### src/rtl/uart_pkg.sv
// Shared types and constants for the UART receive path and its register window.
package uart_pkg;

  typedef enum logic [2:0] {
    IDLE  = 3'd0,
    START = 3'd1,
    DATA  = 3'd2,
    STOP  = 3'd3,
    BREAK = 3'd4
  } rx_state_t;

  localparam logic UART_STATUS = 1'b0;
  localparam logic UART_DATA   = 1'b1;

  localparam int NONEMPTY = 0;
  localparam int OVR      = 1;
  localparam int FERR     = 2;

endpackage

### src/rtl/sync_fifo.sv
// First-word-fall-through FIFO; a push into a full FIFO is accepted only alongside a pop.
module sync_fifo #(
  parameter int WIDTH = 8,
  parameter int DEPTH = 16
) (
  input  logic             clk,
  input  logic             reset_n,
  input  logic             push,
  input  logic             pop,
  input  logic [WIDTH-1:0] din,
  output logic [WIDTH-1:0] dout,
  output logic             full,
  output logic             empty
);

  localparam int AW = $clog2(DEPTH);
  localparam logic [AW:0] FULL_CNT = (AW+1)'(DEPTH);

  logic [WIDTH-1:0] r_mem [DEPTH];
  logic [AW-1:0]    r_wr_ptr;
  logic [AW-1:0]    r_rd_ptr;
  logic [AW:0]      r_count;
  logic             r_full;
  logic             r_empty;
  logic             w_do_push;
  logic             w_do_pop;
  logic [AW:0]      w_count_nxt;

  assign w_do_pop  = pop & ~r_empty;
  assign w_do_push = push & (~r_full | w_do_pop);
  assign full      = r_full;
  assign empty     = r_empty;

  // Next occupancy, used so full/empty can be registered
  always_comb begin
    w_count_nxt = r_count;
    case ({w_do_push, w_do_pop})
      2'b10:   w_count_nxt = r_count + (AW+1)'(1);
      2'b01:   w_count_nxt = r_count - (AW+1)'(1);
      default: w_count_nxt = r_count;
    endcase
  end

  // Head byte, forced to zero while empty
  always_comb begin
    if (r_empty) begin
      dout = '0;
    end else begin
      dout = r_mem[r_rd_ptr];
    end
  end

  // Storage array
  always_ff @(posedge clk or negedge reset_n) begin
    if (!reset_n) begin
      for (int i = 0; i < DEPTH; i++) begin
        r_mem[i] <= '0;
      end
    end else if (w_do_push) begin
      r_mem[r_wr_ptr] <= din;
    end
  end

  // Pointers, count and registered flags
  always_ff @(posedge clk or negedge reset_n) begin
    if (!reset_n) begin
      r_wr_ptr <= '0;
      r_rd_ptr <= '0;
      r_count  <= '0;
      r_full   <= 1'b0;
      r_empty  <= 1'b1;
    end else begin
      if (w_do_push) begin
        r_wr_ptr <= r_wr_ptr + AW'(1);
      end
      if (w_do_pop) begin
        r_rd_ptr <= r_rd_ptr + AW'(1);
      end
      r_count <= w_count_nxt;
      r_full  <= (w_count_nxt == FULL_CNT);
      r_empty <= (w_count_nxt == (AW+1)'(0));
    end
  end

endmodule

### src/rtl/uart_rx_fifo.sv
// 8N1 UART receiver with mid-bit sampling, a receive FIFO and a status/data bus window.
module uart_rx_fifo
  import uart_pkg::*;
#(
  parameter int DIVISOR = 723,
  parameter int DEPTH   = 16
) (
  input  logic       clk,
  input  logic       reset_n,
  input  logic       rxd,
  input  logic       bus_read,
  input  logic       bus_write,
  input  logic       bus_address,
  input  logic [7:0] bus_D,
  output logic [7:0] bus_Q,
  output logic       rx_nonempty
);

  localparam int CW   = $clog2(DIVISOR);
  localparam int HALF = DIVISOR / 2;
  localparam logic [CW-1:0] CNT_BIT  = CW'(DIVISOR - 1);
  localparam logic [CW-1:0] CNT_HALF = CW'(HALF - 1);

  logic       r_rst_meta, r_rst_sync;
  logic       r_sync1, r_rxs, r_rxs_prev;
  rx_state_t  r_state, w_state_nxt;
  logic [CW-1:0] r_cnt, w_cnt_nxt;
  logic [2:0] r_idx, w_idx_nxt;
  logic [7:0] r_shift, w_shift_nxt;
  logic       r_ovr, r_ferr;
  logic [7:0] r_bus_q, w_bus_q_nxt, w_status;
  logic       w_push, w_pop, w_ferr_set;
  logic       w_full, w_empty;
  logic [7:0] w_dout;
  logic       w_tick, w_fall, w_clr_ovr, w_clr_ferr, w_ovr_set;
  logic       w_unused_bus_d;

  assign w_tick     = (r_cnt == CW'(0));
  assign w_fall     = r_rxs_prev & ~r_rxs;
  assign w_pop      = bus_read & (bus_address == UART_DATA) & ~w_empty;
  assign w_ovr_set  = w_push & w_full & ~w_pop;
  assign w_clr_ovr  = bus_write & (bus_address == UART_STATUS) & bus_D[OVR];
  assign w_clr_ferr = bus_write & (bus_address == UART_STATUS) & bus_D[FERR];
  assign w_unused_bus_d = ^{bus_D[7:3], bus_D[0]};
  assign bus_Q       = r_bus_q;
  assign rx_nonempty = ~w_empty;

  // Reset synchronizer: asserts immediately, releases on the clock
  always_ff @(posedge clk or negedge reset_n) begin
    if (!reset_n) begin
      r_rst_meta <= 1'b0;
      r_rst_sync <= 1'b0;
    end else begin
      r_rst_meta <= 1'b1;
      r_rst_sync <= r_rst_meta;
    end
  end

  // Receive framing state machine
  always_comb begin
    w_state_nxt = r_state;
    w_cnt_nxt   = r_cnt;
    w_idx_nxt   = r_idx;
    w_shift_nxt = r_shift;
    w_push      = 1'b0;
    w_ferr_set  = 1'b0;
    case (r_state)
      IDLE: begin
        if (w_fall) begin
          w_state_nxt = START;
          w_cnt_nxt   = CNT_HALF;
        end else begin
          w_state_nxt = IDLE;
        end
      end
      START: begin
        if (!w_tick) begin
          w_cnt_nxt = r_cnt - CW'(1);
        end else if (!r_rxs) begin
          w_state_nxt = DATA;
          w_cnt_nxt   = CNT_BIT;
          w_idx_nxt   = 3'd0;
        end else begin
          w_state_nxt = IDLE;
        end
      end
      DATA: begin
        if (!w_tick) begin
          w_cnt_nxt = r_cnt - CW'(1);
        end else begin
          w_shift_nxt[r_idx] = r_rxs;
          w_cnt_nxt          = CNT_BIT;
          if (r_idx == 3'd7) begin
            w_state_nxt = STOP;
          end else begin
            w_idx_nxt = r_idx + 3'd1;
          end
        end
      end
      STOP: begin
        if (!w_tick) begin
          w_cnt_nxt = r_cnt - CW'(1);
        end else if (r_rxs) begin
          w_push      = 1'b1;
          w_state_nxt = IDLE;
        end else begin
          w_ferr_set  = 1'b1;
          w_state_nxt = BREAK;
        end
      end
      BREAK: begin
        if (r_rxs) begin
          w_state_nxt = IDLE;
        end else begin
          w_state_nxt = BREAK;
        end
      end
      default: w_state_nxt = IDLE;
    endcase
  end

  // Status word; flags read back as they were before any same-cycle write
  always_comb begin
    w_status           = 8'h00;
    w_status[NONEMPTY] = ~w_empty;
    w_status[OVR]      = r_ovr;
    w_status[FERR]     = r_ferr;
  end

  // Read data for the next cycle
  always_comb begin
    if (!bus_read) begin
      w_bus_q_nxt = 8'h00;
    end else if (bus_address == UART_STATUS) begin
      w_bus_q_nxt = w_status;
    end else begin
      w_bus_q_nxt = w_dout;
    end
  end

  // Synchronizer, FSM registers, sticky flags and read data
  always_ff @(posedge clk or negedge r_rst_sync) begin
    if (!r_rst_sync) begin
      r_sync1    <= 1'b1;
      r_rxs      <= 1'b1;
      r_rxs_prev <= 1'b1;
      r_state    <= IDLE;
      r_cnt      <= '0;
      r_idx      <= 3'd0;
      r_shift    <= 8'h00;
      r_ovr      <= 1'b0;
      r_ferr     <= 1'b0;
      r_bus_q    <= 8'h00;
    end else begin
      r_sync1    <= rxd;
      r_rxs      <= r_sync1;
      r_rxs_prev <= r_rxs;
      r_state    <= w_state_nxt;
      r_cnt      <= w_cnt_nxt;
      r_idx      <= w_idx_nxt;
      r_shift    <= w_shift_nxt;
      r_ovr      <= w_ovr_set  | (r_ovr  & ~w_clr_ovr);
      r_ferr     <= w_ferr_set | (r_ferr & ~w_clr_ferr);
      r_bus_q    <= w_bus_q_nxt;
    end
  end

  sync_fifo #(
    .WIDTH (8),
    .DEPTH (DEPTH)
  ) u_fifo (
    .clk     (clk),
    .reset_n (r_rst_sync),
    .push    (w_push),
    .pop     (w_pop),
    .din     (r_shift),
    .dout    (w_dout),
    .full    (w_full),
    .empty   (w_empty)
  );

endmodule

### config.mk
export PLATFORM = ihp-sg13g2
export DESIGN_NAME = uart_rx_fifo
export DESIGN_NICKNAME = d
export VERILOG_FILES = /design/src/rtl/uart_pkg.sv /design/src/rtl/sync_fifo.sv /design/src/rtl/uart_rx_fifo.sv
export SDC_FILE = /design/constraint.sdc
export NUM_CORES = 1
export LEC_CHECK = 0
export ABC_AREA = 1
export BUFFER_PORTS_ARGS = -buffer_cell sg13g2_buf_1
export CAP_MARGIN = 20
export CORE_MARGIN = 18
export CORE_UTILIZATION = 60
export CTS_CLUSTER_DIAMETER = 150
export DETAILED_ROUTE_END_ITERATION = 10
export PLACE_DENSITY = 0.81
export SKIP_CTS_REPAIR_TIMING = 1
export SYNTH_ARGS = -nofsm -noshare
export SYNTH_HDL_FRONTEND = slang
export SYNTH_SLANG_ARGS = --single-unit
### constraint.sdc
create_clock -name clk -period 4.2 [get_ports clk]
set_input_delay 0.63 -clock clk [delete_from_list [all_inputs] [get_ports clk]]
set_output_delay 0.63 -clock clk [all_outputs]
set_load 0.05 [all_outputs]
# --- After elaboration in Yosys (flattened, before gate mapping) ---
# Cells that the tools add are included.
totals:
  register_bits: 182
  input_bits: 14
  output_inout_bits: 9
op_classes:
  add_sub_neg: 6
  magnitude_cmp: 5
  eq_ne: 17
  muxes: 38
  n_bitwise: 24
  n_reduce_logical: 11
op_table:
  columns: ["operator", "count"]
  rows:
  - ["128-bit bitwise mux", 1]
  - ["10-bit 2-to-1 mux", 5]
  - ["8-bit 2-to-1 mux", 6]
  - ["10-bit one-hot mux with 4 select lines", 1]
  - ["8-bit binary-select mux with 4-bit select", 1]
  - ["8-bit demux with 4-bit select", 1]
  - ["3-bit 2-to-1 mux", 9]
  - ["2-bit inequality test, second input constant", 8]
  - ["3-bit one-hot mux with 5 select lines", 1]
  - ["1-bit AND", 12]
  - ["5-bit >= comparator, second input constant", 2]
  - ["10-bit logical NOT", 1]
  - ["4-bit NOT with 5-bit output", 2]
  - ["5-bit one-hot mux with 2 select lines", 1]
  - ["10-bit by 1-bit subtractor with 10-bit output, second input constant", 1]
  - ["4-bit by 1-bit adder with 4-bit output, second input constant", 2]
  - ["8-bit bitwise mux", 1]
  - ["1-bit 2-to-1 mux", 8]
  - ["4-bit AND reduction", 2]
  - ["1-bit NOT", 7]
  - ["3-bit by 2-bit == test with 1-bit output, second input constant", 2]
  - ["3-bit == test, second input constant", 2]
  - ["3-bit one-hot mux with 2 select lines", 1]
  - ["5-bit by 1-bit adder with 5-bit output, second input constant", 1]
  - ["20 further kinds", 23]

# --- Longest topological paths before layout ---
# Gate-level depths: netlist of the first run.
logic_depth:
  ltp_word: 8
  depth_mapped: 18

# --- By module ---
# Synthesis of the first run repeated with hierarchy kept, for this count alone.
hier_totals:
  cells_unflattened: 1003
  hier_area_um2: 15859.2
modules_own_cells:
  columns: ["mod", "n_inst", "cells_per_inst", "area_per_inst_um2", "seq_area_each_um2"]
  rows:
  - ["sync_fifo", 1, 783, 12477.2, 7005.4]
  - ["uart_rx_fifo", 1, 220, 3382.0, 1910.6]

# --- Worst setup path before layout of the first run ---
# OpenSTA, ideal clock, no wires.
synth_timing:
  path_type: "in2reg"
  from: "input bus_address"
  to: "register u_fifo.r_mem[40] (netlist bit)"
  arrival_ns: 1.745
  required_time_ns: 4.072
  setup_slack_ns: 2.327
  cell_stages: 11
  path_buffers: 2
  path_cell_list: "inv_1 > nor3_2 > inv_2 > nand2_1 > nor2b_2 > buf_8 > inv_8 > nor3_2 > nand2_2 > buf_8 > o21ai_1"
synth_between:
  elab_chain_len: 5
synth_lines:
  columns: ["item", "line", "source"]
  rows:
  - ["from (decl)", "uart_rx_fifo.sv:13", "input logic bus_address,"]
  - ["1-bit AND (2 in a row)", "uart_rx_fifo.sv:40", "assign w_pop = bus_read & (bus_address == UART_DATA) & ~w_empty;"]
  - ["1-bit AND", "sync_fifo.sv:29", "assign w_do_pop = pop & ~r_empty;"]
  - ["1-bit OR", "sync_fifo.sv:30", "assign w_do_push = push & (~r_full | w_do_pop);"]
  - ["1-bit AND", "sync_fifo.sv:30", null]
  - ["to (signal, indexed assignment)", "sync_fifo.sv:60", "r_mem[r_wr_ptr] <= din;"]
  - ["to (decl)", "sync_fifo.sv:19", "logic [WIDTH-1:0] r_mem [DEPTH];"]
# Every way passes these cells.
# A chain may end at the register's enable or synchronous reset.

# --- Worst setup path after layout of the first run ---
layout_timing:
  from: "register r_cnt[0]"
  to: "register u_fifo.r_mem[30] (netlist bit)"
layout_between:
  elab_chain_len: 4
layout_lines:
  columns: ["item", "line", "source"]
  rows:
  - ["from (decl)", "uart_rx_fifo.sv:27", "logic [CW-1:0] r_cnt, w_cnt_nxt;"]
  - ["from (signal assigned)", "uart_rx_fifo.sv:159", "r_cnt <= w_cnt_nxt;"]
  - ["10-bit logical NOT", "uart_rx_fifo.sv:38", "assign w_tick = (r_cnt == CW'(0));"]
  - ["1-bit 2-to-1 mux", "uart_rx_fifo.sv:101", "if (!w_tick) begin"]
  - ["1-bit 2-to-1 mux", "uart_rx_fifo.sv:67", "case (r_state)"]
  - ["1-bit AND", "sync_fifo.sv:30", null]
# Every way passes these cells.

==> results.yml, run 1 <==
power_and_ir_drop:
  ir_drop_mv: 3.63
  leakagePower_nw: 626
  powerDensity_nw_per_um2: 289
  finalPower_w: 0.00507
critical_path:
  crit_buf_inv: 4
  cp.required_ns: 4.44
  critPathSlowestCell: "nand4_1"
  slowest_delay_ns: 0.39
  cp_top_family: "simple AND/OR/NAND/NOR gates"
  startpoint_type: "flip-flop"
  path_cells: "nor2_2 > nand4_1 > nor4_2 > nand4_1 > nor2b_2 > buf_1 > inv_8 > nor3_2 > nand2_2 > buf_1 > buf_1 > o21ai_1"
  cp-end-kind: "flip-flop"
  arrival_ns: 2.82
  cp_common_cell: "buf_1"
  path_max_fanout: 8
  worstSetupPathType: "flip-flop to flip-flop"
outcome:
  failed_checks: "max-fanout violations"
  status: "finished with violations"
cts:
  cts_sinks: 182
  numCtsBuffers: 49
  clockRootBuffer: "buf_8"
  cts_htree_levels: 5
  clkSlewWorstSetupHoldPaths_ns: 0.03
  clk_path_buf_depth: 3
  clk_latency_ns: 0.37
  cts_tree: "built"
floorplanning:
  design.core.area_um2: 25600
  rows: 42
  chipHeight_um: 198
  tap_cells: 0
  io_pins: 23
  start_util_pct: 61.3
  fp.dieW_um: 198
  die_area_um2: 39100
grt:
  grt-ovfl-total: 0
  first_global_vias: 6931
  track_usage_pct: 9.47
  antenna_found_initial: 0
  grt_max_degree: 17
  grt_pass1_wl_um: 43500
placed_design:
  portBuffers: 16
  dp_hpwl_um: 19800
  gp_congestion: 0.557
cells_and_area:
  area_growth_pct: 11.8
  drive_gt1_share_pct: 8.60
  diodes: 0
  fin_nets: 1088
drt:
  avgViaCountPerCell: 6.54
  wl_per_cell_um: 25.5
  wirelength_um: 27500
  num_vias: 7074
  dr.pass1.iters: 5
  drtAntennaViolNets: 0
  drc: 0
  initialDrtViolationCount: 357
min_path:
  hp-class: "flip-flop to flip-flop"
timing:
  finalCritPeriodShare_pct: 61.6
  rsz0062_at_grt: "no"
  finalSetupViolCount: 0
  report.final.slew_viol_count: 0
  drv_fanout: 1
  relSlewSlack_pct: 84.5
  finalHoldViolCount: 0
  period_minus_slack_ns: 2.59
  setup-tns-final_ns: 0
  clock_skew_ns: 0.00711
  tightest_slew_ns: 0.389
  fmax_mhz: 387
logic_synthesis:
  synth_ff_type: "dfrbpq_1"
  ys_ff_latch: 182
  yosys_warnings: 1
  synthCells: 958
  syn_avg_cell_area_um2: 16.4
  synthTopCellsByArea: "dfrbpq_1 57%, o21ai_1 9.1%, nand2_1 8.8%"
  synth_top_area_share_pct: 56.8
  syn-cell-area_um2: 15700
  yosysSeqAreaShare_pct: 56.8
  synthDistinctLibCells: 32
  syn_nets: 972
  synth_area_leader_cell: "dfrbpq_1"
job:
  drv_cap: 0
worst paths after layout:
check / slack (ns) / start / end / depth (start not counted)
hold reg to reg: 0.20 / r_sync1 / r_rxs / 0
max in group asynchronous: 2.80 / r_rst_sync / u_fifo.r_mem[30] / 4
setup / recovery: 1.61 / r_cnt[0] / u_fifo.r_mem[30] / 12
min in group asynchronous: 0.40 / r_rst_sync / u_fifo.r_mem[80] / 0
hold / removal: 0.20 / r_sync1 / r_rxs / 0
setup reg to reg: 1.61 / r_cnt[0] / u_fifo.r_mem[30] / 12
metal layers:
metal	wire [um]	track usage (%)	up-vias	share of wire, %
Metal2	14000	23.3	3246	51
Metal3	11900	14.9	252	43
Metal1	-	-	3566	-
Metal5	87	0	-	0.32
Metal4	1610	0.637	10	5.8
registers in the layout, indices dropped and copies added, names as in the netlist, 3 cells and up:
| name | cells |
|---|---|
| r_cnt | 10 |
| u_fifo.r_wr_ptr | 4 |
| bus_Q | 8 |
| r_idx | 3 |
| u_fifo.r_count | 5 |
| u_fifo.r_rd_ptr | 4 |
| u_fifo.r_mem | 128 |
| r_state | 3 |
| r_shift | 8 |
worst register-to-register path, stage delays in order (launching register included):
cell	delay [ns]
dfrbpq_1	0.21
nor2_2	0.11
nand4_1	0.27
nor4_2	0.20
nand4_1	0.39
nor2b_2	0.24
buf_1	0.28
inv_8	0.06
nor3_2	0.16
nand2_2	0.15
buf_1	0.15
buf_1	0.14
o21ai_1	0.10
cell families after synthesis:
kind of cell / share of synthesized area, %
xor gates and xnor gates: 0.832
buffers and inverters: 6.06
AOI/OAI and AO/OA: 13.1
other: 0.0462
and+or+nand+nor: 23.0
muxes: 0.116
DFF: 56.8
synth_stat cells, drive strengths merged, types with 2 or more instances:
library cell	n
dfrbpq	182
inv	59
nor4	2
buf	59
nor2	23
nand2b	67
nor2b	4
nand3b	2
nand2	219
nand4	3
nor3	9
o21ai	157
a22oi	18
a21oi	37
xnor2	9
a21o	7
nand3	96
power by group:
part,switching (W),total (W),internal [W]
registers,0.0000467,0.00250,0.00245
clock network,0.000549,0.00169,0.00114
logic,0.000607,0.000887,0.000279
stage by stage:
stage	instances	hold slack, ns	setup WS (ns)	instance area (um2)	utilization, %
after detailed placement	1023	0.194	1.56	16000	62.5
after CTS	1082	0.204	1.65	17600	68.6
after floorplan	958	0.184	0.795	15700	-
after global placement	1023	0.188	1.61	16000	62.5
after global routing	1082	0.208	1.39	17600	68.6
final	1082	0.201	1.61	17600	68.6
layout make-up:
type / instances / area [um2]
Multi-Input combinational cell: 657 / 5830
Clock buffer: 49 / 1500
Fill cell: 1121 / 8050
Sequential cell: 182 / 8920
Inverter: 59 / 341
Tie cell: 1 / 7.26
Clock inverter: 10 / 54.4
Timing Repair Buffer: 124 / 900
placed cells by master, fill, tap and decap left out, types with 2 or more instances in the layout:
| cell type | synthesis | final |
|---|---|---|
| nand3_1 | 96 | 96 |
| nor3_2 | 3 | 3 |
| nor2_2 | 4 | 4 |
| nand2_2 | 28 | 28 |
| nor3_1 | 6 | 6 |
| a21o_1 | 7 | 7 |
| nand2_1 | 191 | 191 |
| nor2b_1 | 3 | 3 |
| dfrbpq_1 | 182 | 182 |
| o21ai_1 | 157 | 157 |
| buf_1 | 39 | 124 |
| nor2_1 | 19 | 19 |
| nor4_2 | 2 | 2 |
| nand2b_1 | 67 | 67 |
| nand3b_1 | 2 | 2 |
| a22oi_1 | 18 | 18 |
| buf_16 | 0 | 16 |
| inv_1 | 54 | 64 |
| nand4_1 | 3 | 3 |
| buf_8 | 9 | 33 |
| a21oi_1 | 36 | 36 |
| xnor2_1 | 9 | 9 |
| inv_2 | 4 | 4 |
Power figures use the tool's default switching activity.
==> run 2, diff against run 1 <==
Settings changed: CORE_UTILIZATION 60 to 55, PLACE_DENSITY 0.81 to 0.78.
Clock period 4.2 ns to 2.3 ns, I/O delays scaled along.
==> results.yml, run 2 (same netlist as run 1, synthesis figures left out) <==
outcome:
  status: "finished with violations"
  failed_checks: "max-fanout violations"
drt:
  wirelength_um: 28300
  wl_per_cell_um: 25.9
  wl_metal2_um: 14300
  route.metal4.wl_um: 1400
  initialDrtViolationCount: 480
  avgViaCountPerCell: 6.39
  drtAntennaViolNets: 0
  dr.pass1.iters: 5
  drc: 0
  dr_wl_metal3_um: 12500
  num_vias: 6973
floorplanning:
  design.core.area_um2: 28000
  die_area_um2: 42000
  io_pins: 23
  start_util_pct: 56.1
  rows: 44
  tap_cells: 0
  fp.dieW_um: 205
  chipHeight_um: 205
placed_design:
  portBuffers: 16
  pre_cts_ws_ns: 0.356
  dp_cells: 1033
  dp_hpwl_um: 20600
  gp_congestion: 0.520
timing:
  relSlewSlack_pct: 87.8
  finalSetupViolCount: 0
  clock_skew_ns: 0.00414
  hold_slack_ns: 0.0796
  finalCritPeriodShare_pct: 86.1
  rsz0062_at_grt: "no"
  setup-tns-final_ns: 0
  drv_fanout: 1
  report.final.slew_viol_count: 0
  finalHoldViolCount: 0
  fmax_mhz: 505
  setup_slack_ns: 0.320
  period_minus_slack_ns: 1.98
  tightest_slew_ns: 0.305
cells_and_area:
  fill_cells: 1356
  final_common_cell: "nand2_1"
  multi_input_area_um2: 5830
  drive_gt1_share_pct: 8.97
  fin_cells: 1092
  regArea_um2: 8920
  largest_reg_flops: 128
  area_growth_pct: 12.3
  final_cell_mix: "191 x nand2_1, 181 x dfrbpq_1, 157 x o21ai_1"
  largest-register: "u_fifo.r_mem"
  fin_nets: 1098
  reg_top3: "u_fifo.r_mem x128, r_cnt x10"
  diodes: 0
grt:
  grt_pass1_wl_um: 44200
  antenna_found_initial: 0
  grt_max_degree: 17
  grt-ovfl-total: 0
  track_usage_pct: 9.06
  first_global_vias: 6850
critical_path:
  critPathSlowestCell: "nand4_1"
  path_max_fanout: 8
  slowest_delay_ns: 0.22
  worstSetupPathType: "flip-flop to flip-flop"
  cp_common_cell: "nand4_1"
  cp-end-kind: "flip-flop"
  arrival_ns: 2.21
  path_cells: "nor2_2 > nand4_1 > nor4_2 > nand4_1 > nor2b_2 > buf_2 > inv_8 > nor3_2 > nand2_2 > buf_1 > o21ai_1"
  cp_top_family: "simple AND/OR/NAND/NOR gates"
  crit_buf_inv: 3
  cp.required_ns: 2.53
  startpoint_type: "flip-flop"
cts:
  clkSlewWorstSetupHoldPaths_ns: 0.03
  cts_sinks: 182
  clk_latency_ns: 0.37
  clockRootBuffer: "buf_8"
  clk_path_buf_depth: 3
  cts_htree_levels: 5
  cts_tree: "built"
  numCtsBuffers: 49
job:
  drv_cap: 0
power_and_ir_drop:
  leakagePower_nw: 762
  ir_drop_mv: 10.3
  powerDensity_nw_per_um2: 524
min_path:
  hp-class: "input pin to flip-flop"
run 2: layer usage:
| layer | part of all wire (%) | track usage [%] | vias to the layer above |
|---|---|---|---|
| Metal4 | 4.9 | 0.797 | 0 |
| Metal3 | 44 | 14.4 | 194 |
| Metal1 | - | - | 3587 |
| Metal5 | 0 | 0 | - |
| Metal2 | 51 | 21.9 | 3192 |
run 2: path summary, 6_finish.rpt:
check                      startpoint          endpoint  slack [ns]  depth (start not counted)
max                          r_cnt[0]   u_fifo.r_mem[9]        0.32                         11
max in group asynchronous  r_rst_sync  u_fifo.r_mem[47]        1.20                          3
min in group asynchronous     reset_n        r_rst_sync        0.17                          1
min reg2reg                   r_sync1             r_rxs        0.19                          0
min                               rxd           r_sync1        0.08                          2
max reg2reg                  r_cnt[0]   u_fifo.r_mem[9]        0.32                         11
run 2: worst reg2reg max path: cells and delay by family, from the launching register on:
family,cells,stage delay [ns]
buffers and inverters,3,0.42
AO/OA/AOI/OAI,1,0.14
AND/OR/NAND/NOR,7,1.08
flip-flops,1,0.21
run 2: cell type report:
cell class	count	share of cell area (%)
multi-input combinational	657	33.1
sequential	182	50.6
inverter	59	1.93
timing repair buffer	134	5.58
clock inverter	10	0.309
tie	1	0.0411
clock buffer	49	8.53
run 2: power breakdown:
part | switching, W | internal, W
Combinational | 0.00110 | 0.000514
Sequential | 0.0000881 | 0.00448
Clock | 0.000980 | 0.00208
Total | 0.00217 | 0.00707
run 2: stage by stage:
stage	util [%]	cell area [um2]	total power, W
3_5_place_dp	57.4	16100	0.00619
2_1_floorplan	-	15700	0.00573
5_1_grt	63.0	17600	0.00960
3_3_place_gp	57.4	16100	0.00615
6_report	63.0	17600	0.00924
4_1_cts	63.0	17600	0.00924
==> run 3, diff against run 2 <==
==> constraint.sdc (replaced) <==
create_clock -name clk -period 2.3 [get_ports clk]
set_input_delay 0.23 -clock clk [delete_from_list [all_inputs] [get_ports clk]]
set_output_delay 0.23 -clock clk [all_outputs]
set_load 0.05 [all_outputs]
==> results.yml, run 3 (same netlist as run 1, synthesis figures left out) <==
critical_path:
  slowest_delay_ns: 0.22
  critPathSlowestCell: "dfrbpq_1"
  cp_top_family: "simple AND/OR/NAND/NOR gates"
  cp-startpoint: "r_cnt[0]"
  startpoint_type: "flip-flop"
  worstSetupPathType: "flip-flop to flip-flop"
  r2r-start: "r_cnt[0]"
  arrival_ns: 2.24
  crit_buf_inv: 4
  cp-end-kind: "flip-flop"
  cp.required_ns: 2.55
  path_max_fanout: 6
  path_cells: "nor2_2 > nand4_1 > nor4_2 > nand4_1 > buf_1 > nand2_2 > buf_1 > inv_2 > nor2_1 > inv_1 > nand2b_1 > nand2b_1 > nand3_1 > nand2_1 > nand2_1 > nor2_1"
grt:
  first_global_vias: 6960
  antenna_found_initial: 0
  grt-ovfl-total: 0
  grt_max_degree: 17
  grt_busiest_layer: "Metal2"
  metal3_usage_pct: 14.6
  metal2_usage_pct: 22.6
  global_route.usage.metal4_pct: 0.457
  grt_pass1_wl_um: 44800
  track_usage_pct: 9.18
cells_and_area:
  area_growth_pct: 12.4
  fin_nets: 1097
  final_common_cell: "nand2_1"
  fill_cells: 1355
  drive_gt1_share_pct: 9.17
  largest-register: "u_fifo.r_mem"
  reg_top3: "u_fifo.r_mem x128, r_cnt x10"
  final_cell_mix: "191 x nand2_1, 181 x dfrbpq_1, 157 x o21ai_1"
  diodes: 0
  final_cell_area_um2: 17700
  largest_reg_flops: 128
timing:
  drv_fanout: 1
  report.final.slew_viol_count: 0
  finalHoldViolCount: 0
  clock_skew_ns: 0.0111
  finalSetupViolCount: 0
  finalCritPeriodShare_pct: 86.5
  tightest_slew_ns: 0.336
  period_minus_slack_ns: 1.99
  relSlewSlack_pct: 86.6
  rsz0062_at_grt: "no"
  setup_slack_ns: 0.311
  fmax_mhz: 503
  hold_slack_ns: 0.0681
  setup-tns-final_ns: 0
cts:
  cts_htree_levels: 5
  clockRootBuffer: "buf_8"
  clk_path_buf_depth: 3
  cts_tree: "built"
  numCtsBuffers: 49
  clk_latency_ns: 0.37
  clkSlewWorstSetupHoldPaths_ns: 0.03
  cts_sinks: 182
placed_design:
  dpl_cell_area_um2: 16100
  dp_hpwl_um: 20800
  gp_congestion: 0.525
  pre_cts_ws_ns: 0.373
  portBuffers: 16
job:
  drv_cap: 0
outcome:
  failed_checks: "max-fanout violations"
  status: "finished with violations"
drt:
  drtAntennaViolNets: 0
  wl_per_cell_um: 25.9
  drc: 0
  initialDrtViolationCount: 462
  num_vias: 7034
  dr.pass1.iters: 5
  avgViaCountPerCell: 6.45
  wirelength_um: 28200
floorplanning:
  io_pins: 23
  tap_cells: 0
  design.core.area_um2: 28000
  start_util_pct: 56.1
  chipHeight_um: 205
  die_area_um2: 42000
  fp.dieW_um: 205
  rows: 44
min_path:
  hp-class: "input pin to flip-flop"
  hold_start: "bus_read"
power_and_ir_drop:
  ir_drop_mv: 8.68
  finalPower_w: 0.00925
  leakagePower_nw: 763
  powerDensity_nw_per_um2: 524
run 3: changes by cell type in the layout (fill, tap and decap cells not counted):
cell,before,now
dlygate4sd3_1,0,2
buf_2,3,5
buf_1,130,125
run 3: final timing paths:
| check | depth (start not counted) | endpoint | slack [ns] |
|---|---|---|---|
| max | 16 | u_fifo.full | 0.31 |
| min | 2 | bus_Q[0] | 0.07 |
| max reg2reg | 16 | u_fifo.full | 0.31 |
| min reg2reg | 0 | r_rxs | 0.19 |
| max in group asynchronous | 3 | u_fifo.r_mem[29] | 1.16 |
| min in group asynchronous | 2 | r_rst_meta | 0.42 |
run 3: where the power goes:
| group | total [W] | internal [W] | switching (W) |
|---|---|---|---|
| sequential | 0.00456 | 0.00448 | 0.0000794 |
| combinational | 0.00163 | 0.000513 | 0.00112 |
| clock | 0.00306 | 0.00208 | 0.000982 |
| total | 0.00925 | 0.00707 | 0.00218 |
run 3: final cells by class:
cell class / instances / area, um2 / area share (%)
multi-input cells: 657 / 5830 / 33.0
repair buffers: 133 / 1000 / 5.66
clock inverters: 10 / 54.4 / 0.308
inverters: 59 / 341 / 1.93
flip-flops and latches: 182 / 8920 / 50.5
tie cells: 1 / 7.26 / 0.0411
clock buffers: 49 / 1500 / 8.52
run 3: metal layers:
layer,share of wire (%),wire length [um]
Metal2,50,14000
Metal3,44,12600
Metal4,6.0,1690
Metal5,0,0
run 3: stage by stage:
step                      cells  util, %
after detailed placement   1030     57.3
final                      1091     63.0
after floorplan             958        -
after CTS                  1089     62.9
after global routing       1091     63.0
after global placement     1030     57.3
